Note: the PDK is modified. The flow below ran on ASAP7 with modified .lib files, in which the cells' delays, pin capacitances and power were randomly rescaled. The results are therefore not those of the original ASAP7. The other PDK files (.lef, .gds, wire RC) are unchanged.

### src/rtl/ogr_job_sequencer_pkg.sv
// -----------------------------------------------------------------------------
// ogr_job_sequencer_pkg
// Shared definitions for the Golomb-ruler job sequencer:
//   - seq_state_t : sequencer FSM states (IDLE=0, HOLD=1, RUN=2, REPORT=3)
//   - JOB_VEC_W   : packed mark-vector width for the default geometry
//   - job_vec_w() : packed mark-vector width for any geometry
//   - cnt_w()     : width of the shared HOLD/RUN cycle counter
// -----------------------------------------------------------------------------
package ogr_job_sequencer_pkg;

    localparam int DEF_NUM_MARKS = 6;
    localparam int DEF_POS_W     = 9;
    localparam int JOB_VEC_W     = DEF_NUM_MARKS * DEF_POS_W;

    typedef enum logic [1:0] {
        ST_IDLE   = 2'd0,
        ST_HOLD   = 2'd1,
        ST_RUN    = 2'd2,
        ST_REPORT = 2'd3
    } seq_state_t;

    function automatic int job_vec_w(input int num_marks, input int pos_w);
        return num_marks * pos_w;
    endfunction

    // One counter serves both the reset hold and the run timeout, so it is
    // sized for the larger of the two load values (N-1 fits in clog2(N) bits).
    // Never narrower than one bit, so a 1-cycle/1-cycle build still elaborates.
    function automatic int cnt_w(input int reset_cycles, input int timeout_cycles);
        int a;
        int b;
        int w;
        a = $clog2(reset_cycles);
        b = $clog2(timeout_cycles);
        w = (a > b) ? a : b;
        if (w < 1) begin
            w = 1;
        end
        return w;
    endfunction

endpackage

### src/rtl/ogr_job_sequencer_result_capture.sv
// -----------------------------------------------------------------------------
// ogr_result_capture
// Register slice for one result record plus its valid/ready flag.
// A load pulse captures all fields and raises o_valid; the fields then hold
// until the next load, and o_valid drops the cycle after i_ready is seen.
// Ports:
//   clock, reset       system clock, synchronous active-low reset
//   i_load             capture the i_* fields this cycle
//   i_job_id           id of the job being reported
//   i_num_results      result count from the assembly
//   i_marks            mark vector from the assembly
//   i_timeout          record is the product of a timeout abort
//   i_ready            host consumes the record
//   o_valid            record available
//   o_job_id, o_num_results, o_marks, o_timeout   captured fields
// -----------------------------------------------------------------------------
module ogr_result_capture
    import ogr_job_sequencer_pkg::*;
#(
    parameter int VEC_W = JOB_VEC_W,
    parameter int CNT_W = 6,
    parameter int ID_W  = 16
) (
    input  logic             clock,
    input  logic             reset,
    input  logic             i_load,
    input  logic [ID_W-1:0]  i_job_id,
    input  logic [CNT_W-1:0] i_num_results,
    input  logic [VEC_W-1:0] i_marks,
    input  logic             i_timeout,
    input  logic             i_ready,
    output logic             o_valid,
    output logic [ID_W-1:0]  o_job_id,
    output logic [CNT_W-1:0] o_num_results,
    output logic [VEC_W-1:0] o_marks,
    output logic             o_timeout
);

    logic             r_valid;
    logic [ID_W-1:0]  r_job_id;
    logic [CNT_W-1:0] r_num_results;
    logic [VEC_W-1:0] r_marks;
    logic             r_timeout;

    always_ff @(posedge clock) begin
        if (!reset) begin
            r_valid       <= 1'b0;
            r_job_id      <= '0;
            r_num_results <= '0;
            r_marks       <= '0;
            r_timeout     <= 1'b0;
        end else begin
            if (i_load) begin
                r_valid       <= 1'b1;
                r_job_id      <= i_job_id;
                r_num_results <= i_num_results;
                r_marks       <= i_marks;
                r_timeout     <= i_timeout;
            end else if (r_valid && i_ready) begin
                // Fields are left untouched: only the flag retires.
                r_valid <= 1'b0;
            end
        end
    end

    assign o_valid       = r_valid;
    assign o_job_id      = r_job_id;
    assign o_num_results = r_num_results;
    assign o_marks       = r_marks;
    assign o_timeout     = r_timeout;

endmodule

### src/rtl/ogr_job_sequencer.sv
// -----------------------------------------------------------------------------
// ogr_job_sequencer
// Drives the Golomb-ruler search assembly on behalf of a host: accepts a job
// (preset start marks), holds the assembly in reset for RESET_CYCLES, lets it
// run until ruler_done or TIMEOUT_CYCLES expire, then hands back a result
// record. FSM: IDLE -> HOLD -> RUN -> REPORT -> IDLE.
// Ports:
//   clock, reset                system clock, synchronous active-low reset
//   job_valid/job_ready         job handshake (ready only in IDLE)
//   job_firstvalues             preset marks, m[0] in the MSBs
//   ruler_reset                 active-high reset to the assembly
//   ruler_firstvalues           registered copy of the accepted job vector
//   ruler_done                  assembly finished (sampled in RUN only)
//   ruler_num_results           assembly result counter
//   ruler_marks                 assembly current marks
//   res_valid/res_ready         result handshake
//   res_job_id, res_num_results, res_marks, res_timeout   result record
//   busy                        state is not IDLE
//   jobs_done                   records consumed by the host (wraps)
// All outputs are registers or decodes of the state register.
// -----------------------------------------------------------------------------
module ogr_job_sequencer
    import ogr_job_sequencer_pkg::*;
#(
    parameter int NUM_MARKS      = 6,
    parameter int POS_W          = 9,
    parameter int CNT_W          = 6,
    parameter int RESET_CYCLES   = 3000,
    parameter int TIMEOUT_CYCLES = 2000000,
    parameter int ID_W           = 16
) (
    input  logic                       clock,
    input  logic                       reset,
    input  logic                       job_valid,
    output logic                       job_ready,
    input  logic [NUM_MARKS*POS_W-1:0] job_firstvalues,
    output logic                       ruler_reset,
    output logic [NUM_MARKS*POS_W-1:0] ruler_firstvalues,
    input  logic                       ruler_done,
    input  logic [CNT_W-1:0]           ruler_num_results,
    input  logic [NUM_MARKS*POS_W-1:0] ruler_marks,
    output logic                       res_valid,
    input  logic                       res_ready,
    output logic [ID_W-1:0]            res_job_id,
    output logic [CNT_W-1:0]           res_num_results,
    output logic [NUM_MARKS*POS_W-1:0] res_marks,
    output logic                       res_timeout,
    output logic                       busy,
    output logic [ID_W-1:0]            jobs_done
);

    localparam int VEC_W = job_vec_w(NUM_MARKS, POS_W);
    localparam int CW    = cnt_w(RESET_CYCLES, TIMEOUT_CYCLES);

    localparam logic [CW-1:0] HOLD_LOAD = CW'(RESET_CYCLES - 1);
    localparam logic [CW-1:0] RUN_LOAD  = CW'(TIMEOUT_CYCLES - 1);

    seq_state_t       r_state;
    seq_state_t       w_next_state;
    logic [CW-1:0]    r_cnt;
    logic [CW-1:0]    w_cnt_next;
    logic             r_job_ready;
    logic [VEC_W-1:0] r_firstvalues;
    logic [ID_W-1:0]  r_next_id;
    logic [ID_W-1:0]  r_jobs_done;

    logic             w_accept;
    logic             w_consume;
    logic             w_capture;
    logic             w_cap_timeout;
    logic             w_res_valid;

    assign w_accept  = r_job_ready && job_valid;
    assign w_consume = w_res_valid && res_ready;

    always_comb begin
        w_next_state  = r_state;
        w_cnt_next    = r_cnt;
        w_capture     = 1'b0;
        w_cap_timeout = 1'b0;
        case (r_state)
            ST_IDLE: begin
                if (w_accept) begin
                    w_next_state = ST_HOLD;
                    w_cnt_next   = HOLD_LOAD;
                end
            end
            ST_HOLD: begin
                // ruler_done is deliberately not looked at while the
                // assembly is still being held in reset.
                if (r_cnt == '0) begin
                    w_next_state = ST_RUN;
                    w_cnt_next   = RUN_LOAD;
                end else begin
                    w_cnt_next = r_cnt - CW'(1);
                end
            end
            ST_RUN: begin
                // done is tested first so that a finish on the very last
                // allowed cycle is reported as a genuine result.
                if (ruler_done) begin
                    w_capture     = 1'b1;
                    w_cap_timeout = 1'b0;
                    w_next_state  = ST_REPORT;
                end else if (r_cnt == '0) begin
                    w_capture     = 1'b1;
                    w_cap_timeout = 1'b1;
                    w_next_state  = ST_REPORT;
                end else begin
                    w_cnt_next = r_cnt - CW'(1);
                end
            end
            ST_REPORT: begin
                if (w_consume) begin
                    w_next_state = ST_IDLE;
                end
            end
            default: begin
                w_next_state = ST_IDLE;
            end
        endcase
    end

    always_ff @(posedge clock) begin
        if (!reset) begin
            r_state       <= ST_IDLE;
            r_cnt         <= '0;
            r_job_ready   <= 1'b0;
            r_firstvalues <= '0;
            r_next_id     <= '0;
            r_jobs_done   <= '0;
        end else begin
            r_state     <= w_next_state;
            r_cnt       <= w_cnt_next;
            // Registered so ready is low on the first cycle out of reset and
            // otherwise mirrors "state is IDLE".
            r_job_ready <= (w_next_state == ST_IDLE);
            if (w_accept) begin
                r_firstvalues <= job_firstvalues;
            end
            if (w_consume) begin
                r_next_id   <= r_next_id + ID_W'(1);
                r_jobs_done <= r_jobs_done + ID_W'(1);
            end
        end
    end

    // The running job keeps r_next_id until its record is consumed, so it
    // is also the id stamped into the record.
    ogr_result_capture #(
        .VEC_W (VEC_W),
        .CNT_W (CNT_W),
        .ID_W  (ID_W)
    ) u_capture (
        .clock         (clock),
        .reset         (reset),
        .i_load        (w_capture),
        .i_job_id      (r_next_id),
        .i_num_results (ruler_num_results),
        .i_marks       (ruler_marks),
        .i_timeout     (w_cap_timeout),
        .i_ready       (res_ready),
        .o_valid       (w_res_valid),
        .o_job_id      (res_job_id),
        .o_num_results (res_num_results),
        .o_marks       (res_marks),
        .o_timeout     (res_timeout)
    );

    assign res_valid         = w_res_valid;
    assign job_ready         = r_job_ready;
    assign ruler_reset       = (r_state != ST_RUN);
    assign busy              = (r_state != ST_IDLE);
    assign ruler_firstvalues = r_firstvalues;
    assign jobs_done         = r_jobs_done;

endmodule

### config.mk
export PLATFORM = asap7
export DESIGN_NAME = ogr_job_sequencer
export DESIGN_NICKNAME = d
export VERILOG_FILES = /design/src/rtl/ogr_job_sequencer_pkg.sv /design/src/rtl/ogr_job_sequencer_result_capture.sv /design/src/rtl/ogr_job_sequencer.sv
export SDC_FILE = /design/constraint.sdc
export NUM_CORES = 1
export LEC_CHECK = 0
export BUFFER_PORTS_ARGS = -buffer_cell BUFx2_ASAP7_75t_R
export CAP_MARGIN = 20
export CELL_PAD_IN_SITES_DETAIL_PLACEMENT = 1
export CELL_PAD_IN_SITES_GLOBAL_PLACEMENT = 1
export CORE_MARGIN = 1
export CORE_UTILIZATION = 40
export CORNER = TC
export CTS_BUF_LIST = BUFx4_ASAP7_75t_R BUFx8_ASAP7_75t_R BUFx16f_ASAP7_75t_R
export DETAILED_ROUTE_END_ITERATION = 12
export PLACE_DENSITY_LB_ADDON = 0.05
export SLEW_MARGIN = 25
export SYNTH_ARGS = -nofsm -noshare
export SYNTH_HDL_FRONTEND = slang
export SYNTH_SLANG_ARGS = --single-unit
export TC_NLDM_LIB_FILES = /design/modified/asap7sc7p5t_AO_RVT_TT_nldm_211120.lib /design/modified/asap7sc7p5t_INVBUF_RVT_TT_nldm_220122.lib /design/modified/asap7sc7p5t_OA_RVT_TT_nldm_211120.lib /design/modified/asap7sc7p5t_SIMPLE_RVT_TT_nldm_211120.lib /design/modified/asap7sc7p5t_SEQ_RVT_TT_nldm_220123.lib
export TNS_END_PERCENT = 100
### constraint.sdc
# times in ps, capacitances in fF
create_clock -name clock -period 890 [get_ports clock]
set_input_delay 44.5 -clock clock [delete_from_list [all_inputs] [get_ports clock]]
set_output_delay 44.5 -clock clock [all_outputs]
set_load 1 [all_outputs]
### asap7_excerpts/config.mk
# Excerpt of asap7/config.mk
# A value set with ?= is a default, which the design's own settings replace.
export DONT_USE_CELLS          = *x1p*_ASAP7* *xp*_ASAP7*
export DONT_USE_CELLS          += SDF* ICG*
export IO_PLACER_H             ?= M4
export IO_PLACER_V             ?= M5
export MIN_ROUTING_LAYER       ?= M2
export MIN_CLK_ROUTING_LAYER   ?= M4
export MAX_ROUTING_LAYER       ?= M7
### asap7_excerpts/tech.lef
# Excerpt of asap7/lef/asap7_tech_1x_201209.lef
LAYER M1
  TYPE ROUTING ;
  DIRECTION VERTICAL ;
  PITCH 0.036 ;
  WIDTH 0.018 ;
END M1
LAYER M2
  TYPE ROUTING ;
  DIRECTION HORIZONTAL ;
  WIDTH 0.018 ;
  PITCH 0.045 0.036 ;
END M2
LAYER M3
  TYPE ROUTING ;
  DIRECTION VERTICAL ;
  PITCH 0.036 ;
  WIDTH 0.018 ;
END M3
LAYER M4
  TYPE ROUTING ;
  DIRECTION HORIZONTAL ;
  PITCH 0.048 ;
  WIDTH 0.024 ;
END M4
LAYER M5
  TYPE ROUTING ;
  DIRECTION VERTICAL ;
  PITCH 0.048 ;
  WIDTH 0.024 ;
END M5
LAYER M6
  TYPE ROUTING ;
  DIRECTION HORIZONTAL ;
  PITCH 0.064 ;
  WIDTH 0.032 ;
END M6
LAYER M7
  TYPE ROUTING ;
  DIRECTION VERTICAL ;
  PITCH 0.064 ;
  WIDTH 0.032 ;
  TYPE ROUTING ;
  DIRECTION VERTICAL ;
END M7
# Excerpt of asap7/lef/asap7sc7p5t_28_R_1x_220121a.lef
SITE asap7sc7p5t
  CLASS CORE ;
  SIZE 0.054 BY 0.270 ;
END asap7sc7p5t
### asap7_excerpts/setRC.tcl
# Excerpt of asap7/setRC.tcl
# kohm/um and fF/um, for estimates until the routed wires are extracted.
set_layer_rc -layer M2 -resistance 4.62311E-02 -capacitance 1.84542E-01
set_layer_rc -layer M3 -resistance 3.63251E-02 -capacitance 1.53955E-01
set_layer_rc -layer M4 -resistance 2.03083E-02 -capacitance 1.89434E-01
set_layer_rc -layer M5 -resistance 1.93005E-02 -capacitance 1.71593E-01
set_layer_rc -layer M6 -resistance 1.18619E-02 -capacitance 1.76146E-01
set_layer_rc -layer M7 -resistance 1.25311E-02 -capacitance 1.47030E-01
set_wire_rc -signal -resistance 3.23151E-02 -capacitance 1.73323E-01
set_wire_rc -clock -resistance 5.13971E-02 -capacitance 1.44549E-01
### asap7_excerpts/modified/cells.lib
/* modified .lib: these are not the original PDK's values */
/* An excerpt, not the whole library; the values are the modified ones that the flow read. It holds,
   for a selection of cell families, the type with the most total area after synthesis (run 1). It
   also covers part of the worst setup path after layout (run 1). Delay tables are given for some
   arcs of that path, cut to the rows and columns near its slews and loads. The other tables are
   samples, cut to their first index points. Units and nominal conditions, the same in each file,
   are given once. Everything else is left out. */
/* /design/modified/asap7sc7p5t_AO_RVT_TT_nldm_211120.lib (modified) */
library (asap7sc7p5t_AO_RVT_TT_nldm_211120) {
  delay_model : table_lookup;
  capacitive_load_unit (1,ff);
  leakage_power_unit : "1pW";
  time_unit : "1ps";
  voltage_unit : "1V";
  input_threshold_pct_fall : 50;
  input_threshold_pct_rise : 50;
  nom_voltage : 0.7;
  output_threshold_pct_fall : 50;
  output_threshold_pct_rise : 50;
  slew_lower_threshold_pct_fall : 10;
  slew_lower_threshold_pct_rise : 10;
  slew_upper_threshold_pct_fall : 90;
  slew_upper_threshold_pct_rise : 90;
  lu_table_template (delay_template_7x7_x1) {
    variable_1 : input_net_transition;
    variable_2 : total_output_net_capacitance;
  }
  power_lut_template (power_template_7x7_x1) {
    variable_1 : input_transition_time;
    variable_2 : total_output_net_capacitance;
  }
  cell (AO21x1_ASAP7_75t_R) {
    area : 0.08748;
    leakage_power () {
      value : 197.773;
    }
    pin (Y) {
      direction : output;
      function : "(A1 * A2) + (B)";
      internal_power () {
        related_pin : "B";
        when : "(!A1 * !A2)";
        rise_power (power_template_7x7_x1) {
          index_1 ("5, 10, 20");
          index_2 ("0.72, 1.44, 2.88");
          values ( \
            "0.0919755, 0.0956647, 0.098685", \
            "0.0881899, 0.0916707, 0.094802", \
            "0.0844808, 0.0874143, 0.0913658" \
          );
        }
      }
    }
    pin (A1) {
      direction : input;
      capacitance : 0.494862;
    }
    pin (A2) {
      direction : input;
      capacitance : 0.507318;
    }
    pin (B) {
      direction : input;
      capacitance : 0.507956;
    }
  }
  cell (AO21x2_ASAP7_75t_R) {
    area : 0.10206;
    pin (Y) {
      direction : output;
      function : "(A1 * A2) + (B)";
      timing () {
        related_pin : "A2";
        timing_sense : positive_unate;
        timing_type : combinational;
        cell_rise (delay_template_7x7_x1) {
          index_1 ("20, 40, 80, 160");
          index_2 ("1.44, 2.88, 5.76");
          values ( \
            "27.8598, 32.0201, 39.1173", \
            "33.857, 38.0121, 45.1593", \
            "41.747, 45.9767, 53.1889", \
            "52.2872, 56.7718, 64.1201" \
          );
        }
      }
    }
    pin (A1) {
      direction : input;
      capacitance : 0.495142;
    }
    pin (A2) {
      direction : input;
      capacitance : 0.508902;
    }
    pin (B) {
      direction : input;
      capacitance : 0.509477;
    }
  }
}
/* /design/modified/asap7sc7p5t_INVBUF_RVT_TT_nldm_220122.lib (modified) */
library (asap7sc7p5t_INVBUF_RVT_TT_nldm_211120) {
  lu_table_template (delay_template_7x7_x1) {
    variable_1 : input_net_transition;
    variable_2 : total_output_net_capacitance;
  }
  cell (BUFx2_ASAP7_75t_R) {
    area : 0.0729;
    leakage_power () {
      value : 117.326;
    }
    pin (Y) {
      direction : output;
      function : "A";
    }
    pin (A) {
      direction : input;
      capacitance : 0.635792;
    }
  }
  cell (BUFx3_ASAP7_75t_R) {
    area : 0.08748;
    pin (Y) {
      direction : output;
      function : "A";
      timing () {
        related_pin : "A";
        timing_sense : positive_unate;
        timing_type : combinational;
        cell_fall (delay_template_7x7_x1) {
          index_1 ("40, 80");
          index_2 ("2.88, 5.76");
          values ( \
            "32.3911, 36.483", \
            "41.6661, 45.9967" \
          );
        }
      }
    }
    pin (A) {
      direction : input;
      capacitance : 0.749212;
    }
  }
  cell (INVx1_ASAP7_75t_R) {
    area : 0.04374;
    leakage_power () {
      value : 64.4601;
    }
    pin (Y) {
      direction : output;
      function : "!A";
      timing () {
        related_pin : "A";
        timing_sense : negative_unate;
        timing_type : combinational;
        cell_rise (delay_template_7x7_x1) {
          index_1 ("5, 10");
          index_2 ("0.72, 1.44, 2.88");
          values ( \
            "6.83808, 9.74284, 15.4197", \
            "8.61237, 11.4997, 17.1398" \
          );
        }
      }
    }
    pin (A) {
      direction : input;
      capacitance : 0.712917;
    }
  }
}
/* /design/modified/asap7sc7p5t_OA_RVT_TT_nldm_211120.lib (modified) */
library (asap7sc7p5t_OA_RVT_TT_nldm_211120) {
  lu_table_template (delay_template_7x7_x1) {
    variable_1 : input_net_transition;
    variable_2 : total_output_net_capacitance;
  }
  power_lut_template (power_template_7x7_x1) {
    variable_1 : input_transition_time;
    variable_2 : total_output_net_capacitance;
  }
  cell (OA211x2_ASAP7_75t_R) {
    area : 0.11664;
    leakage_power () {
      value : 190.135;
    }
    pin (Y) {
      direction : output;
      function : "(A1 * B * C) + (A2 * B * C)";
      timing () {
        related_pin : "A2";
        timing_sense : positive_unate;
        timing_type : combinational;
        cell_fall (delay_template_7x7_x1) {
          index_1 ("20, 40, 80");
          index_2 ("1.44, 2.88, 5.76");
          values ( \
            "45.8157, 50.8771, 59.0092", \
            "54.3411, 59.3398, 67.4753", \
            "68.2164, 73.4712, 81.8339" \
          );
        }
      }
      internal_power () {
        related_pin : "C";
        when : "(!A1 * A2 * B)";
        rise_power (power_template_7x7_x1) {
          index_1 ("5, 10");
          index_2 ("1.44, 2.88, 5.76");
          values ( \
            "0.195223, 0.201635, 0.209828", \
            "0.193178, 0.199735, 0.208491" \
          );
        }
      }
    }
    pin (A1) {
      direction : input;
      capacitance : 0.536901;
    }
    pin (A2) {
      direction : input;
      capacitance : 0.568599;
    }
    pin (B) {
      direction : input;
      capacitance : 0.433193;
    }
    pin (C) {
      direction : input;
      capacitance : 0.444899;
    }
  }
}
/* /design/modified/asap7sc7p5t_SIMPLE_RVT_TT_nldm_211120.lib (modified) */
library (asap7sc7p5t_SIMPLE_RVT_TT_nldm_211120) {
  lu_table_template (delay_template_7x7_x1) {
    variable_1 : input_net_transition;
    variable_2 : total_output_net_capacitance;
  }
  cell (AND3x1_ASAP7_75t_R) {
    area : 0.08748;
    leakage_power () {
      value : 88.6688;
    }
    pin (Y) {
      direction : output;
      function : "(A * B * C)";
      timing () {
        related_pin : "A";
        timing_sense : positive_unate;
        timing_type : combinational;
        cell_rise (delay_template_7x7_x1) {
          index_1 ("20, 40, 80");
          index_2 ("5.76, 11.52");
          values ( \
            "39.8887, 58.8863", \
            "44.1113, 63.0777", \
            "49.8266, 69.0436" \
          );
        }
      }
    }
    pin (A) {
      direction : input;
      capacitance : 0.483599;
    }
    pin (B) {
      direction : input;
      capacitance : 0.453472;
    }
    pin (C) {
      direction : input;
      capacitance : 0.452878;
    }
  }
  cell (NAND2x1_ASAP7_75t_R) {
    area : 0.08748;
    leakage_power () {
      value : 79.3749;
    }
    pin (Y) {
      direction : output;
      function : "(!A) + (!B)";
    }
    pin (A) {
      direction : input;
      capacitance : 1.11891;
    }
    pin (B) {
      direction : input;
      capacitance : 1.11907;
    }
  }
  cell (NAND2x2_ASAP7_75t_R) {
    area : 0.1458;
    pin (Y) {
      direction : output;
      function : "(!A) + (!B)";
      timing () {
        related_pin : "B";
        timing_sense : negative_unate;
        timing_type : combinational;
        cell_fall (delay_template_7x7_x1) {
          index_1 ("80, 160, 320");
          index_2 ("2.88, 5.76, 11.52");
          values ( \
            "28.6791, 40.074, 57.6195", \
            "35.759, 51.4782, 75.3119", \
            "42.6002, 63.8275, 96.6089" \
          );
        }
      }
    }
    pin (A) {
      direction : input;
      capacitance : 2.17192;
    }
    pin (B) {
      direction : input;
      capacitance : 2.30466;
    }
  }
  cell (NOR2x1_ASAP7_75t_R) {
    area : 0.08748;
    leakage_power () {
      value : 137.866;
    }
    pin (Y) {
      direction : output;
      function : "(!A * !B)";
      timing () {
        related_pin : "A";
        timing_sense : negative_unate;
        timing_type : combinational;
        cell_rise (delay_template_7x7_x1) {
          index_1 ("5, 10, 20");
          index_2 ("0.72, 1.44, 2.88");
          values ( \
            "6.64724, 8.65669, 12.6153", \
            "7.72415, 9.74946, 13.7287", \
            "9.43397, 11.6876, 15.6882" \
          );
        }
      }
    }
    pin (A) {
      direction : input;
      capacitance : 0.821115;
    }
    pin (B) {
      direction : input;
      capacitance : 0.834088;
    }
  }
  cell (OR4x1_ASAP7_75t_R) {
    area : 0.10206;
    leakage_power () {
      value : 87.9386;
    }
    pin (Y) {
      direction : output;
      function : "(A) + (B) + (C) + (D)";
      timing () {
        related_pin : "A";
        timing_sense : positive_unate;
        timing_type : combinational;
        cell_rise (delay_template_7x7_x1) {
          index_1 ("5, 10");
          index_2 ("0.72, 1.44, 2.88");
          values ( \
            "16.3308, 20.0403, 27.0861", \
            "18.3816, 22.0735, 29.1259" \
          );
        }
      }
    }
    pin (A) {
      direction : input;
      capacitance : 0.655793;
    }
    pin (B) {
      direction : input;
      capacitance : 0.60704;
    }
    pin (C) {
      direction : input;
      capacitance : 0.602555;
    }
    pin (D) {
      direction : input;
      capacitance : 0.623955;
    }
  }
  cell (XNOR2x2_ASAP7_75t_R) {
    area : 0.16038;
    leakage_power () {
      value : 392.651;
    }
    pin (Y) {
      direction : output;
      function : "(A * B) + (!A * !B)";
      timing () {
        related_pin : "A";
        timing_sense : positive_unate;
        timing_type : combinational;
        when : "B";
        cell_rise (delay_template_7x7_x1) {
          index_1 ("5, 10, 20");
          index_2 ("1.44, 2.88");
          values ( \
            "25.2488, 29.5099", \
            "26.5801, 30.8406", \
            "29.1722, 33.4186" \
          );
        }
      }
    }
    pin (A) {
      direction : input;
      capacitance : 1.04074;
    }
    pin (B) {
      direction : input;
      capacitance : 1.00617;
    }
  }
}
/* /design/modified/asap7sc7p5t_SEQ_RVT_TT_nldm_220123.lib (modified) */
library (asap7sc7p5t_SEQ_RVT_TT_nldm_220123) {
  lu_table_template (delay_template_7x7) {
    variable_1 : input_net_transition;
    variable_2 : total_output_net_capacitance;
  }
  power_lut_template (passive_power_template_7x1) {
    variable_1 : input_transition_time;
  }
  cell (DFFHQNx1_ASAP7_75t_R) {
    area : 0.2916;
    leakage_power () {
      value : 238.926;
    }
    pin (QN) {
      direction : output;
      function : "IQN";
      timing () {
        related_pin : "CLK";
        timing_sense : non_unate;
        timing_type : rising_edge;
        cell_rise (delay_template_7x7) {
          index_1 ("20, 40, 80");
          index_2 ("1.44, 2.88, 5.76");
          values ( \
            "73.2067, 83.4457, 100.612", \
            "80.1766, 90.4229, 107.583", \
            "89.7587, 100.011, 117.177" \
          );
        }
      }
    }
    pin (CLK) {
      direction : input;
      capacitance : 0.526957;
      internal_power () {
        when : "(!D * !QN)";
        fall_power (passive_power_template_7x1) {
          index_1 ("5, 10");
          values ( \
            "0.447593, 0.444916" \
          );
        }
      }
    }
    pin (D) {
      direction : input;
      capacitance : 0.620292;
    }
    ff (IQN,IQNN) {
      clocked_on : "CLK";
      next_state : "!D";
    }
  }
}
Results with the modified .lib:
# Word-level counts from Yosys, hierarchy flattened
# Index checks and enable logic that the tools add are counted.
dict set report classes {
  mux 18
  eq_ne 7
  addsub 3
  reduce_logical 9
}
# op n
set op_table {}
lappend op_table {{$mux W21} 4}
lappend op_table {{$pmux W21 S3} 1}
lappend op_table {{$add A16 B1 Y16 const B} 2}
lappend op_table {{$logic_not A21 Y1} 1}
lappend op_table {{$sub A21 B1 Y21 const B} 1}
lappend op_table {{$mux W2} 5}
lappend op_table {{$ne A2 B2 Y1 const B} 4}
lappend op_table {{$pmux W2 S4} 1}
lappend op_table {{$mux W1} 7}
lappend op_table {{$eq A2 B2 Y1 const B} 2}
lappend op_table {{$logic_not A2 Y1} 2}
lappend op_table {{$reduce_and A4 Y1} 1}
lappend op_table {{$reduce_bool A2 Y1} 2}
lappend op_table {{$reduce_bool A3 Y1} 1}
lappend op_table {{$eq A2 B1 Y1 const B} 1}
lappend op_table {{$logic_and A1 B1 Y1} 2}
dict set report word_totals {
  inputBits 119
  reg_bits 188
  wordCells 48
}

# Logic depth before layout (Yosys ltp)
# Gate-level depths: netlist (run 1).
dict set report logic_depth {
  depth_word 5
  depth_mapped 8
  mapped_depth_nobuf 6
}

# Cells and area by module
# From an unflattened synthesis (run 1), not the netlist that was laid out.
dict set report hier_totals {
  hier_cells 1026
  hier_area_um2 128.085
}
# module n_inst seq_area_each_um2 cells_per_inst area_per_inst_um2
set modules_own_cells {}
lappend modules_own_cells {ogr_job_sequencer 1 32.076 612 76.924}
lappend modules_own_cells {ogr_result_capture 1 22.745 414 51.161}

# Worst setup path after synthesis (run 1)
# No wires, ideal clock.
dict set report synth_path {
  path_type {register -> register}
  from {reg r_jobs_done[1], in the netlist jobs_done[1]}
  to {reg r_jobs_done[12], in the netlist jobs_done[12]}
  arrival_ps 339.7
  setup_ps 26.7
  slack_ps 523.7
  synth_period_minus_slack_ps 366.3
  stages_incl_launch_ff 7
  n_path_buf 1
  cell_sequence {DFFHQNx1 OR4x1 OR5x1 OR3x1 BUFx6f OAI21x1 OA211x2}
}
dict set report synth_via {
  elab_chain_cells 1
}
# element line
set synth_rtl {}
lappend synth_rtl {{start, declared} ogr_job_sequencer.sv:65} ;# logic [ID_W-1:0] r_jobs_done;
lappend synth_rtl {{start signal, assigned} ogr_job_sequencer.sv:143} ;# r_jobs_done <= r_jobs_done + ID_W'(1);
lappend synth_rtl {{$add A16 B1 Y16} ogr_job_sequencer.sv:143}
# No other way between the ends.
# A chain may end at the register's enable or synchronous reset.

# Final worst setup path (run 1)
dict set report layout_path {
  from {reg r_cnt[1]}
  to {reg u_capture.r_marks[36], in the netlist u_capture.o_marks[36]}
}
dict set report layout_via {
  elab_chain_cells 4
}
# element line
set layout_rtl {}
lappend layout_rtl {{start, declared} ogr_job_sequencer.sv:60} ;# logic [CW-1:0] r_cnt;
lappend layout_rtl {{start signal, assigned} ogr_job_sequencer.sv:134} ;# r_cnt <= w_cnt_next;
lappend layout_rtl {{$logic_not A21 Y1} ogr_job_sequencer.sv:105} ;# end else if (r_cnt == '0) begin
lappend layout_rtl {{$mux W1} ogr_job_sequencer.sv:105}
lappend layout_rtl {{$mux W1} ogr_job_sequencer.sv:101} ;# if (ruler_done) begin
lappend layout_rtl {{$mux W1} ogr_job_sequencer.sv:81} ;# case (r_state)
lappend layout_rtl {{end signal, assigned} ogr_job_sequencer_result_capture.sv:57} ;# r_marks <= i_marks;
lappend layout_rtl {{end, declared} ogr_job_sequencer_result_capture.sv:42} ;# logic [VEC_W-1:0] r_marks;
# No other way between the ends.

# Cells and area after synthesis (run 1), for the excerpt's cell types
# lib_cell n area_um2
set synth_cells_by_type {}
lappend synth_cells_by_type {DFFHQNx1 188 54.821}
lappend synth_cells_by_type {OA211x2 150 17.496}
lappend synth_cells_by_type {AO21x1 141 12.335}
lappend synth_cells_by_type {INVx1 189 8.267}
lappend synth_cells_by_type {BUFx2 77 5.613}
lappend synth_cells_by_type {AND3x1 30 2.624}
lappend synth_cells_by_type {NAND2x1 18 1.575}
lappend synth_cells_by_type {OR4x1 13 1.327}
lappend synth_cells_by_type {XNOR2x2 8 1.283}
lappend synth_cells_by_type {NOR2x1 8 0.700}
lappend synth_cells_by_type {AO21x2 3 0.306}
lappend synth_cells_by_type {BUFx3 2 0.175}
lappend synth_cells_by_type {NAND2x2 1 0.146}
lappend synth_cells_by_type {{other types (21)} 126 14.186}
lappend synth_cells_by_type {total 954 120.854}

# Worst setup path after layout (run 1), arc by arc
# With extracted wires. A load is pins plus wire; the timer also models wire resistance, so a delay can differ from the table's value at that load.
dict set report layout_launch {
  path_type {register -> register}
  launch_clk_at_ps 126.6
}
# lib_cell arc edge_in_out wire_delay_in_ps in_slew_ps fanout output_load_fF arc_delay_ps t_out_ps
set layout_path_arcs {}
lappend layout_path_arcs {DFFHQNx1 {CLK -> QN} {rise -> rise} 0.0 20.1 6 4.48 92.9 219.5}
lappend layout_path_arcs {AND5x1 {B -> Y} {rise -> rise} 0.3 67.1 3 2.95 48.3 268.1}
lappend layout_path_arcs {AND3x1 {A -> Y} {rise -> rise} 0.4 30.2 12 8.56 50.6 319.0}
lappend layout_path_arcs {AO21x2 {A2 -> Y} {rise -> rise} 1.2 69.4 1 0.78 37.7 357.9}
lappend layout_path_arcs {BUFx3 {A -> Y} {rise -> rise} 0.0 12.0 77 56.17 88.9 446.8}
lappend layout_path_arcs {NAND2x2 {B -> Y} {rise -> fall} 5.3 197.3 9 6.41 57.0 509.1}
lappend layout_path_arcs {BUFx3 {A -> Y} {fall -> fall} 0.3 77.9 2 3.51 42.0 551.4}
lappend layout_path_arcs {BUFx16f {A -> Y} {fall -> fall} 0.3 16.3 34 28.33 26.3 578.1}
lappend layout_path_arcs {BUFx16f {A -> Y} {fall -> fall} 16.3 55.3 35 26.34 40.4 634.7}
lappend layout_path_arcs {OA211x2 {A2 -> Y} {fall -> fall} 7.2 32.8 1 1.04 49.8 691.8}
lappend layout_path_arcs {BUFx2 {A -> Y} {fall -> fall} 0.1 17.8 1 1.02 23.5 715.3}
dict set report layout_capture {
  arrival_ps 715.5
  required_ps 1005.9
  slack_ps 290.4
}

Results with the modified .lib:
==> flow_summary.json, run 1 <==
{
  "vdd_drop_max_v": 0.00214,
  "grt_pass1_wl_um": 5300,
  "num_vias": 11113,
  "netSwitchingFraction": 0.340,
  "ctsResizeCount": 0,
  "synth_cells": 954,
  "finClkSkew_ps": 10.5,
  "leakage_nw": 192,
  "ys_seq_area_frac": 0.454,
  "finalHoldViolCount": 0,
  "ant_nets": 0,
  "p_switching_mw": 0.290,
  "cts_tree": "built",
  "placementRows": 64,
  "yosysMostFrequentCell": "INVx1",
  "grt_max_degree": 112,
  "yosys-top-cells-count": "INVx1 (189), DFFHQNx1 (188), OA211x2 (150)",
  "relSlewSlack": 0.350,
  "grt_overflow": 0,
  "drc": 0,
  "status": "complete, no violations",
  "postCtsSetupRepairBufs": 0,
  "track_usage": 0.109,
  "synth.cell_area_sq_um": 121,
  "layout_setup_ws_ps": 290,
  "grt_pass1_vias": 10329,
  "setup_viol": 0,
  "io_buffers": 269,
  "tightest_slew_ps": 208,
  "drive_gt1_frac": 0.565,
  "combPwrFrac": 0.359,
  "drt_first_pass_iters": 4,
  "cp_max_fo": 77,
  "routed_wl_um": 3630,
  "syn-mean-instance-area_sq_um": 0.127,
  "yosys.area.top_type_share": 0.454,
  "cts_root_buf": "BUFx4",
  "critPathArrivalTime_ps": 715,
  "die-area_sq_um": 376,
  "insertion_delay_ps": 127,
  "hp-class": "in2reg",
  "setup_tns_ps": 0,
  "clk_pin_slew_ps": 20,
  "via_per_inst": 6.69,
  "crit_path_start_kind": "register",
  "power_mw": 0.853,
  "cts_sinks": 188,
  "yosys_warnings": 1,
  "synth_cell_type_count": 34,
  "post_dp_cell_area_sq_um": 139,
  "antenna_cells": 0,
  "dp_slack_ps": 310,
  "final_area_sq_um": 173,
  "dpl.hpwl_um": 2090,
  "fmax_mhz": 1670,
  "maxSlewViolCount": 0,
  "fin_nets": 1640,
  "dr.first_iter.drc_count": 218,
  "areaGrowthSynthToFinish_pct": 43.3,
  "post-synth-top-area-cell": "DFFHQNx1",
  "synthArstFlopShare": 0,
  "wl_per_cell_um": 2.18,
  "cts_htree_levels": 4,
  "fin_crit_ps": 600,
  "seqPwrFrac": 0.298,
  "required_ps": 1006,
  "cts_buffer_depth": 2,
  "core_sq_um": 300,
  "p_clk_frac": 0.342,
  "numCtsBuffers": 17,
  "powerDensity_mw_per_mm2": 4930,
  "io_pins": 270,
  "finalCritPeriodShare": 0.674,
  "rsz0062_at_grt": "false",
  "synth_nets": 1073,
  "die_h_um": 19.4,
  "ys_top_cells_by_area": "DFFHQNx1 (45%), OA211x2 (14%), AO21x1 (10%), INVx1 (6.8%), BUFx2 (4.6%)",
  "start_util": 0.403,
  "intPower_mw": 0.563,
  "die_w_um": 19.4,
  "synth_seq_cells": 188,
  "critPathKind": "reg2reg",
  "cts_hold_buf": 264,
  "crit_path_end_kind": "register",
  "synth_top_flop_cell": "DFFHQNx1",
  "gp_congestion": 0.561,
  "max_cap_violations": 0
}
[power by group through the flow]
stage                     Sequential, mW  Combinational, mW  Clock, mW
after CTS                          0.254              0.291      0.295
after floorplan                    0.259              0.213          0
after global placement             0.261              0.258          0
final                              0.254              0.306      0.292
after global routing               0.256              0.321      0.302
after detailed placement           0.262              0.258          0
[stage by stage]
stage	util	std cells	hold WS (ps)
finish	0.578	1661	6.05
global route	0.578	1661	4.62
CTS	0.552	1572	-45.3
detailed placement	0.463	1277	84.5
global placement	0.463	1277	84.5
floorplan	-	954	60.7
[critical path: stages (launching register included)]
cell	delay, ps
DFFHQNx1	93
AND5x1	48
AND3x1	51
AO21x2	38
BUFx3	89
NAND2x2	57
BUFx3	42
BUFx16f	26
BUFx16f	40
OA211x2	50
BUFx2	23
[registers in the layout (all words and copies together), names as in the netlist]
register,flops
r_next_id,16
u_capture.o_num_results,6
r_cnt,21
u_capture.o_marks,54
ruler_firstvalues,54
u_capture.o_valid,1
job_ready,1
u_capture.o_job_id,16
r_state,2
jobs_done,16
u_capture.o_timeout,1
[final timing paths]
kind | slack [ps] | startpoint | depth (start not counted) | endpoint
min reg2reg | 86 | r_next_id[10] | 2 | r_next_id[10]
max | 290 | r_cnt[1] | 10 | u_capture.o_marks[36]
max reg2reg | 290 | r_cnt[1] | 10 | u_capture.o_marks[36]
min | 6 | res_ready | 6 | u_capture.o_valid
[metal layers]
layer  share of wire  up-vias  routed length [um]  global-route usage
M6                 0        0                   0                   0
M2              0.36     5950                1300               0.223
M3              0.51      568                1860               0.225
M7                 0        -                   0                   0
M4             0.077      205                 279              0.0375
M1                 -     4390                   -                   -
M5             0.052        0                 187              0.0441
[layout by cell type (no fill, tap or decap), drive strengths merged, types with 4 or more instances in the layout]
| master | Yosys | final |
|---|---|---|
| BUF | 81 | 649 |
| INV | 189 | 198 |
| DFFHQN | 188 | 188 |
| OA211 | 150 | 150 |
| AO21 | 144 | 144 |
| AND3 | 30 | 30 |
| AND2 | 25 | 25 |
| NAND2 | 19 | 19 |
| OAI21 | 18 | 18 |
| OR3 | 14 | 14 |
| OR4 | 13 | 13 |
| AO32 | 12 | 12 |
| AND4 | 8 | 8 |
| NOR2 | 8 | 8 |
| OA21 | 8 | 8 |
| XNOR2 | 8 | 8 |
| OR2 | 7 | 7 |
| AOI21 | 6 | 6 |
| AND5 | 4 | 4 |
| AOI22 | 4 | 4 |
[area by class of cell]
type,instances,area [sq um]
Clock buffer,20,5.76
Clock inverter,11,1.44
Fill cell,2332,126
Inverter,189,8.27
Multi-Input combinational cell,496,51.7
Sequential cell,188,54.8
Tap cell,128,3.73
Timing Repair Buffer,629,47.5
[kinds of logic (layout without fill, tap and decap cells)]
logic type | count (synthesis) | count (layout) | share of synthesized area
xor gates and xnor gates | 9 | 9 | 0.0119
and+or+nand+nor | 135 | 135 | 0.105
AOI/OAI and AO/OA | 352 | 352 | 0.311
DFF | 188 | 188 | 0.454
buffers and inverters | 270 | 849 | 0.119
No activity file was read; power rests on OpenSTA's default activity.
==> run 2: changes to the inputs <==
CORE_UTILIZATION = 37   (was 40)
clock period = 500 ps   (was 890 ps; I/O delays follow)
Results with the modified .lib:
==> flow_summary.json, run 2 (synthesis results as in run 1) <==
{
  "setup_tns_ps": 0,
  "post_dp_cell_area_sq_um": 139,
  "relSlewSlack": 0.374,
  "power_mw": 1.52,
  "insertion_delay_ps": 127,
  "antenna_cells": 0,
  "via_per_inst": 6.54,
  "numCtsBuffers": 17,
  "io_buffers": 269,
  "grt_overflow": 0,
  "wl_per_cell_um": 2.16,
  "cp_max_fo": 78,
  "hp-class": "in2reg",
  "crit_path_start_kind": "register",
  "fin_nets": 1758,
  "grt_pass1_vias": 10405,
  "dr.first_iter.drc_count": 240,
  "leakage_nw": 196,
  "critPathLaunch": "r_state[1]",
  "critPathKind": "reg2out",
  "final_cell_mix": "BUFx2 (736), INVx1 (189), DFFHQNx1 (187)",
  "powerDensity_mw_per_mm2": 8460,
  "setup_viol": 0,
  "finClkSkew_ps": 9.35,
  "track_usage": 0.0984,
  "tightest_slew_ps": 200,
  "max_cap_violations": 0,
  "grt_max_degree": 87,
  "routed_wl_um": 3850,
  "layout_commonest_cell": "BUFx2",
  "drc": 0,
  "cts_sinks": 188,
  "start_util": 0.376,
  "areaGrowthSynthToFinish_pct": 49.0,
  "rsz0062_at_grt": "false",
  "vdd_drop_max_v": 0.00414,
  "die_h_um": 20.1,
  "placementRows": 66,
  "finalCritPeriodShare": 0.907,
  "io_pins": 270,
  "cts_htree_levels": 4,
  "violations": "hold timing",
  "r2r_start": "r_cnt[1]",
  "die-area_sq_um": 403,
  "crit_path_end_kind": "primary output",
  "finalHoldViolCount": 1,
  "cts_tree": "built",
  "status": "complete, but fails checks",
  "cts_root_buf": "BUFx4",
  "required_ps": 475,
  "gp_congestion": 0.547,
  "fmax_mhz": 2200,
  "cts_buffer_depth": 2,
  "critPathArrivalTime_ps": 429,
  "grt_pass1_wl_um": 5140,
  "core_sq_um": 321,
  "dpl.hpwl_um": 2080,
  "num_vias": 11669,
  "fin_crit_ps": 454,
  "final_area_sq_um": 180,
  "ant_nets": 0,
  "postCtsSetupRepairBufs": 0,
  "whs_ps": -1.27,
  "drt_first_pass_iters": 4,
  "worst_hold_startpoint": "ruler_done",
  "drive_gt1_frac": 0.597,
  "maxSlewViolCount": 0,
  "utilization": 0.560,
  "die_w_um": 20.1,
  "clk_pin_slew_ps": 19
}
-- run 2: cell types whose count changed in the layout (fill, tap and decap cells not counted), sizes merged --
cell,change
BUF,+118
INV,+3
CKINVDC,-2
-- run 2: per-stage QoR --
step	cells	worst slack [ps]
after detailed placement	1284	94.7
after global routing	1784	22.2
after CTS	1581	29.1
after global placement	1284	99.0
final	1784	46.3
after floorplan	954	134
-- run 2: routing by layer --
metal	routed length, um	up-vias	GRT usage
M5	215	2	0.0396
M7	0	-	0
M3	2020	531	0.204
M1	-	4627	-
M6	0	2	0
M4	222	212	0.0285
M2	1390	6295	0.208
-- run 2: power breakdown --
| part | switching (mW) | leakage (nW) | internal (mW) | total (mW) |
|---|---|---|---|---|
| Combinational | 0.277 | 144 | 0.288 | 0.566 |
| Clock | 0.206 | 8.78 | 0.297 | 0.504 |
| Sequential | 0.0329 | 43.2 | 0.422 | 0.454 |
| Total | 0.517 | 196 | 1.01 | 1.52 |
-- run 2: worst paths after layout --
| check | endpoint | slack, ps | cells past startpoint |
|---|---|---|---|
| worst max-delay path | ruler_reset | 46 | 5 |
| worst min register to register | r_next_id[10] | 84 | 2 |
| worst min-delay path | job_ready | -1 | 7 |
| worst max register to register | u_capture.o_num_results[4] | 62 | 7 |
-- run 2: area by class of cell --
class	count	area (sq um)
repair buffers	747	54.9
fillers	2523	141
flip-flops and latches	188	54.8
clock inverters	12	0.860
multi-input cells	496	51.7
well taps	132	3.85
inverters	189	8.27
clock buffers	20	5.69
-- run 2: worst max-delay path: stages, from the launching register on --
cell      delay [ps]
DFFHQNx2         106
INVx1             42
AND2x2            31
BUFx6f            51
INVx1             33
BUFx2             33
-- run 2: repair_timing --
action	in CTS	in global routing
gates resized for setup	0	1
hold buffers	265	203
endpoints found under the setup margin	0	1
endpoints found under the hold margin	138	128
